File: src/rtl/cache_pmem_arbiter.sv
// rtl/cache_pmem_arbiter.sv - shares one physical-memory line port between I-cache and D-cache
//
// Purpose:
//   Grants the memory port to one cache at a time, latches that cache's line
//   transaction, drives it to memory and routes the single-cycle response
//   back to the owner. Simultaneous requests are resolved round-robin.
//
// Ports:
//   clk, rst_n                        clock, asynchronous active-low reset
//   i_pmem_read/address               I-cache line read request
//   i_pmem_rdata/resp                 I-cache response (rdata zero unless resp)
//   d_pmem_read/write/address/wdata   D-cache line read / writeback request
//   d_pmem_rdata/resp                 D-cache response (rdata zero unless resp)
//   pmem_read/write/address/wdata     memory request, driven from captured registers
//   pmem_rdata/resp                   memory response

module cache_pmem_arbiter #(
  parameter int ADDR_WIDTH   = 16,
  parameter int LINE_WIDTH   = 128,
  parameter int RESET_PRIO_D = 1
) (
  input  logic                  clk,
  input  logic                  rst_n,
  input  logic                  i_pmem_read,
  input  logic [ADDR_WIDTH-1:0] i_pmem_address,
  output logic [LINE_WIDTH-1:0] i_pmem_rdata,
  output logic                  i_pmem_resp,
  input  logic                  d_pmem_read,
  input  logic                  d_pmem_write,
  input  logic [ADDR_WIDTH-1:0] d_pmem_address,
  input  logic [LINE_WIDTH-1:0] d_pmem_wdata,
  output logic [LINE_WIDTH-1:0] d_pmem_rdata,
  output logic                  d_pmem_resp,
  output logic                  pmem_read,
  output logic                  pmem_write,
  output logic [ADDR_WIDTH-1:0] pmem_address,
  output logic [LINE_WIDTH-1:0] pmem_wdata,
  input  logic [LINE_WIDTH-1:0] pmem_rdata,
  input  logic                  pmem_resp
);

  typedef enum logic [1:0] {
    IDLE    = 2'd0,
    SERVE_I = 2'd1,
    SERVE_D = 2'd2
  } state_e;

  localparam logic GRANT_I = 1'b0;
  localparam logic GRANT_D = 1'b1;
  // Recording I as the last grant makes D win the first tie, and vice versa.
  localparam logic LAST_GRANT_RST = (RESET_PRIO_D != 0) ? GRANT_I : GRANT_D;

  state_e                state_q, state_d;
  logic                  last_grant_q, last_grant_d;
  logic [ADDR_WIDTH-1:0] addr_q, addr_d;
  logic [LINE_WIDTH-1:0] wdata_q, wdata_d;
  logic                  write_q, write_d;

  logic i_req;
  logic d_req;
  logic serving;

  assign i_req = i_pmem_read;
  assign d_req = d_pmem_read | d_pmem_write;

  always_ff @(posedge clk or negedge rst_n) begin
    if (!rst_n) begin
      state_q      <= IDLE;
      last_grant_q <= LAST_GRANT_RST;
      addr_q       <= '0;
      wdata_q      <= '0;
      write_q      <= 1'b0;
    end else begin
      state_q      <= state_d;
      last_grant_q <= last_grant_d;
      addr_q       <= addr_d;
      wdata_q      <= wdata_d;
      write_q      <= write_d;
    end
  end

  always_comb begin
    state_d      = state_q;
    last_grant_d = last_grant_q;
    addr_d       = addr_q;
    wdata_d      = wdata_q;
    write_d      = write_q;
    case (state_q)
      IDLE: begin
        // I wins when alone, or on a tie when D had the previous grant.
        if (i_req && (!d_req || last_grant_q == GRANT_D)) begin
          state_d      = SERVE_I;
          last_grant_d = GRANT_I;
          addr_d       = i_pmem_address;
          wdata_d      = '0;
          write_d      = 1'b0;
        end else if (d_req) begin
          state_d      = SERVE_D;
          last_grant_d = GRANT_D;
          addr_d       = d_pmem_address;
          wdata_d      = d_pmem_wdata;
          // A writeback takes precedence if the D-cache raises both strobes.
          write_d      = d_pmem_write;
        end
      end
      SERVE_I, SERVE_D: begin
        if (pmem_resp) begin
          state_d = IDLE;
        end
      end
      default: state_d = IDLE;
    endcase
  end

  // Memory side comes only from captured registers; outputs fall with the
  // asynchronous reset because state_q does.
  assign serving      = (state_q != IDLE);
  assign pmem_read    = serving & ~write_q;
  assign pmem_write   = serving & write_q;
  assign pmem_address = serving ? addr_q : '0;
  assign pmem_wdata   = serving ? wdata_q : '0;

  assign i_pmem_resp  = (state_q == SERVE_I) & pmem_resp;
  assign d_pmem_resp  = (state_q == SERVE_D) & pmem_resp;
  assign i_pmem_rdata = i_pmem_resp ? pmem_rdata : '0;
  assign d_pmem_rdata = d_pmem_resp ? pmem_rdata : '0;

endmodule

File: config.mk
export PLATFORM = ihp-sg13g2
export DESIGN_NAME = cache_pmem_arbiter
export DESIGN_NICKNAME = d
export VERILOG_FILES = /design/src/rtl/cache_pmem_arbiter.sv
export SDC_FILE = /design/constraint.sdc
export NUM_CORES = 1
export LEC_CHECK = 0
export ABC_AREA = 1
export BUFFER_PORTS_ARGS = -buffer_cell sg13g2_buf_2
export CAP_MARGIN = 20
export CORE_AREA = 18 18 221 224
export CTS_CLUSTER_SIZE = 6
export DETAILED_ROUTE_END_ITERATION = 12
export DIE_AREA = 0 0 239 242
export GPL_TIMING_DRIVEN = 0
export MAX_ROUTING_LAYER = Metal4
export PLACE_DENSITY = 0.78
export SLEW_MARGIN = 20
export SYNTH_ARGS = -nofsm -noshare
export SYNTH_HDL_FRONTEND = slang
export SYNTH_SLANG_ARGS = --single-unit
File: constraint.sdc
create_clock -name clk -period 1.4 [get_ports clk]
set_input_delay 0.42 -clock clk [delete_from_list [all_inputs] [get_ports clk]]
set_output_delay 0.42 -clock clk [all_outputs]
set_load 0.02 [all_outputs]
Yosys cells after proc, flatten, opt, wreduce, memory -nomap -nowiden
Cells that the tools add are included.
- register bits: 148
- input port bits: 294
- output and inout port bits: 404
- logic and storage cells: 40
- reduce and logical (&&, ||, !) cells: 9
- bitwise operators: 6
- muxes and demuxes: 16
- equality and inequality tests: 4
- operator list (cell ; count):
    128-bit 2-to-1 mux ; 5
    16-bit 2-to-1 mux ; 3
    2-bit 2-to-1 mux ; 3
    1-bit bitwise AND ; 4
    1-bit 2-to-1 mux ; 4
    2-bit case mux with 2 select lines ; 1
    2-bit AND reduction ; 2
    2-bit nonzero test ; 2
    3-bit != test (second input constant) ; 1
    2-bit by 1-bit == test with 1-bit output (second input constant) ; 1
    2-bit == test (second input constant) ; 1
    2-bit zero test ; 1
    2-bit != test (second input constant) ; 1
    2-bit OR reduction ; 1
    1-bit logical AND ; 1
    1-bit zero test ; 1
    1-bit logical OR ; 1
    1-bit inverter ; 1
    1-bit bitwise OR ; 1

Longest topological paths before layout
- word-level depth: 6
- depth in mapped cells: 10
- mapped depth without buffers: 6

Worst setup path after synthesis
No wires, ideal clock.
- path type: input to output
- start: in pmem_resp
- end: out d_pmem_rdata[107]
- data required time: 980 ps
- arrival time: 1221 ps
- cell stages on the path: 6
- path buffers: 2
- slack: -241 ps
- path through: inv_1 nor3_1 inv_1 buf_2 buf_1 nor2_1
- cells in the longest elaborated chain, start to end: 2
- RTL lines (element ; line ; RTL):
    from (decl) ; 39 ; input logic pmem_resp
    1-bit bitwise AND ; 124 ; assign d_pmem_resp = (state_q == SERVE_D) & pmem_resp;
    via d_pmem_resp ; 33 ; output logic d_pmem_resp,
    128-bit 2-to-1 mux ; 126 ; assign d_pmem_rdata = d_pmem_resp ? pmem_rdata : '0;
    to (decl) ; 32 ; output logic [LINE_WIDTH-1:0] d_pmem_rdata,
The timed path passes the listed nets, and every way through them passes these cells.

Worst setup path in the final report
- start: reg state_q[0]
- end: out d_pmem_rdata[104]
- cells in the longest elaborated chain, start to end: 3
- RTL lines (element ; line ; RTL):
    from (decl) ; 53 ; state_e state_q, state_d;
    from (signal assigned) ; 74 ; state_q <= state_d;
    2-bit == test ; 124 ;
    1-bit bitwise AND ; 124 ;
    128-bit 2-to-1 mux ; 126 ;
No other way between the ends.

==> metrics.md <==
| Metric | Value |
|---|---|
| CTS clk-pin slew, worst paths | approximately 30 ps |
| Gr ovfl total | 0 |
| Area Overhead vs Synth | 131% |
| Remaining routing DRC violations | 0 |
| CP Class | flip-flop to output port |
| Final Setup Violations | about 540 |
| Outcome | finished, violations left |
| Most used cell, CP | buf_16 |
| Clk_skew | 15.8 ps |
| Slew HR | between 80 and 90% |
| Critical path origin | state_q[0] |
| Nets | about 2.5k |
| Violated checks | fanout limit, setup timing |
| Taps Inserted | 0 |
| Pin count of the biggest net entering global routing | 17 |
| Number of fill cells | 856 |
| Max-fanout violation count | 1 |
| Top post-synthesis cells by area | dfrbpq_1 (46%), nor2_1 (12%), nor2b_1 (9.3%), inv_1 (9.2%), nand2_1 (8.3%) |
| Final hold violations | 0 |
| Chip height | between 200 and 250 um |
| Input/output buffers | 697 |
| Clock buffer depth | 3 |
| Initial antenna violation count | 0 |
| CP max-delay cell | dfrbpq_2 |
| TritonRoute pass-1 iters | 5 |
| XOR/XNOR share of the synthesized area | 0% |
| Worst VDD drop | about 19 mV |
| Reg2Reg Depth | 22 |
| Final core occ | between 80% and 90% |
| Sequential cell area | about 7300 um^2 |
| Worst Path Required | roughly 980 ps |
| Hold Crit Depth | 3 |
| Vias in the first global route | around 12k |
| CP arrival | between 1000 and 1500 ps |
| Cells after Synth | around 1.3k |
| Distinct cells, synth | 16 |
| Hold-fix buffers, CTS | 0 |
| Multiplexer share of the synthesized area | 0% |
| Total Wirelength | between 100000 and 150000 um |
| RSZ-0062 raised after global routing | yes |
| Die width | about 240 um |
| CP Max Fanout | 8 |
| FP Rows | 54 |
| DR vias | around 15k |
| Largest family of logic cells by synthesized area | simple AND/OR/NAND/NOR gates |
| Max cap viols | 0 |
| CP Capture Point | d_pmem_rdata[104] |
| Mean Syn Cell Area | 12.5 um^2 |
| Dpl hpwl | 57100 um |
| All-Layer GR Usage | roughly 22% |
| Yosys top cell by area | dfrbpq_1 |
| WL/cell | between 40 and 50 um |
| R2R Path End | state_q[0] |
| CTS H-tree depth | 5 |
| Cell Pwr Density | a little over 1000 nW/um^2 |
| Register area share after synthesis | a little under half |
| Post-layout minimum cycle time | between 1500 and 2000 ps |
| Worst path cell trace | buf_1 > nor3_2 > buf_2 > inv_4 > buf_16 > buf_16 > buf_16 > buf_16 > nor2_2 > buf_8 |
| Die area | between 50000 and 60000 um^2 |
| Pleak | 972 nW |
| Routability cong. | roughly 1.0 |
| Vias per cell | around 6.5 |
| FF-to-FF Start | state_q[0] |
| Simple-Gate Fraction of Synth Area | 31.5% |
| F_max | 529 MHz |
| First-pass GRT wire length | slightly above 100000 um |
| Hold Path Class | input pin to flip-flop |
| Clock latency on the worst-skew pair | between 300 and 400 ps |
| CP max stage delay | ~200 ps |
| Synthesized flop and latch total | around 150 |
| Area of the core | between 40000 and 50000 um^2 |
| Mapped Nets | 1560 |
| Initial Util | around two fifths |
| Layout cell share with drive strength beyond 1 | between 60 and 70% |
| Syn Std Cell Area | ~16000 um^2 |
| Reg2reg setup slack | -460 ps |
| Hold WS | roughly 220 ps |
| Final worst slack | -491 ps |
| Ports | roughly 700 |
| TritonCTS Buffers | between 40 and 50 |
| Clock sink count | 148 |
| Least-Margin Pin Slew | between 300 and 400 ps |
| Final slew viol count | 0 |
| Top cell type's share of synthesized area | 45.9% |
| CP Capture Type | output port |
| Root buffer cell | buf_8 |
| Initial DRC Count | 2136 |
| CTS tree | done |
| Routed Antenna Nets | 0 |
| Final Cycle Share | 135% |
| Multi-input gate area | 7670 um^2 |
| Worst setup SP type | flip-flop |
| Compound-gate portion of the synthesized area | 7.67% |
| Diode count | 0 |
| Synth warn | 1 |
report_power, final:
group | switching (mW) | total [mW] | internal (mW)
combinational | 9.54 | 22.8 | 13.2
sequential | 0.813 | 9.13 | 8.32
clock | 1.79 | 5.21 | 3.42
total | 12.1 | 37.1 | 25.0
cells in the mapped netlist, drive strengths merged:
cell / number
a21oi: 2
o21ai: 131
nand3: 1
nand2: 181
nor2b: 162
inv: 266
buf: 82
nor3: 17
dfrbpq: 148
nand2b: 16
nor2: 260
sequential cells by signal (all words and copies together), names as in the netlist:
signal / cells
wdata_q: 128
addr_q: 16
state_q: 2
last_grant_q: 1
write_q: 1
stage by stage:
stage          area (um^2)  power (mW)  instances  setup TNS, ps  setup slack [ps]
6_report             36500        37.1       2248        -152450              -491
5_1_grt              36500        37.9       2248        -192260              -558
4_1_cts              29400        28.3       2199        -125420              -365
3_5_place_dp         23800        19.2       2069        -260680              -993
3_3_place_gp         23000        18.5       1963        -215600             -1100
2_1_floorplan        16700        14.8       1266          -9730              -105
metal layers:
| metal | GRT usage, % | vias up | wire [um] |
|---|---|---|---|
| Metal5 | - | - | 0 |
| Metal4 | 1.40 | 0 | 16800 |
| Metal3 | 24.9 | 1636 | 39300 |
| Metal2 | 39.4 | 7314 | 47700 |
| Metal1 | - | 5766 | - |
worst min-delay path by stage:
| stage | startpoint | to | slack (ps) |
|---|---|---|---|
| 2_1_floorplan | wdata_q[106] | wdata_q[106] | 260 |
| 3_3_place_gp | wdata_q[123] | wdata_q[123] | 280 |
| 3_5_place_dp | wdata_q[28] | wdata_q[28] | 280 |
| 4_1_cts | d_pmem_wdata[36] | wdata_q[36] | 200 |
| 5_1_grt | d_pmem_wdata[55] | wdata_q[55] | 200 |
| 6_report | d_pmem_wdata[9] | wdata_q[9] | 220 |
critical path: cells and delay by family, from the launching register on:
| kind | cells | cell delay [ps] |
|---|---|---|
| buffers and inverters | 8 | 680 |
| DFF | 1 | 200 |
| and+or+nand+nor | 2 | 210 |
cell usage in the layout, fill, tap and decap left out:
master	netlist	layout
nor2_2	1	259
nor2_1	259	1
dfrbpq_1	148	146
nand2_1	181	160
buf_4	2	21
nor3_2	0	1
o21ai_1	131	131
nor2b_1	162	38
buf_1	45	84
inv_2	0	4
inv_4	0	1
nand2_2	0	21
inv_8	0	1
nand2b_1	16	16
buf_2	19	449
nor3_1	17	16
inv_1	266	272
dfrbpq_2	0	2
nand3_1	1	1
nor2b_2	0	124
a21oi_2	1	2
buf_8	16	348
buf_16	0	150
kinds of logic after synthesis:
logic type | Yosys count
and+or+nand+nor | 637
buffers and inverters | 348
DFF | 148
AOI/OAI and AO/OA | 133
final cells by class:
class | count | share of cell area [%]
Timing Repair Buffer | 935 | 44.2
Multi-Input combinational cell | 770 | 21.0
Sequential cell | 148 | 19.9
Buffer | 68 | 6.57
Clock buffer | 49 | 4.13
Inverter | 266 | 4.04
Clock inverter | 12 | 0.179
repair_timing:
item                                    4_1_cts  5_1_grt
endpoints found under the setup margin      546      550
gates resized for setup                     380      733
setup buffers                                70       76
pin swaps                                    25       82
Note: power is estimated with default switching activity, not from simulation.
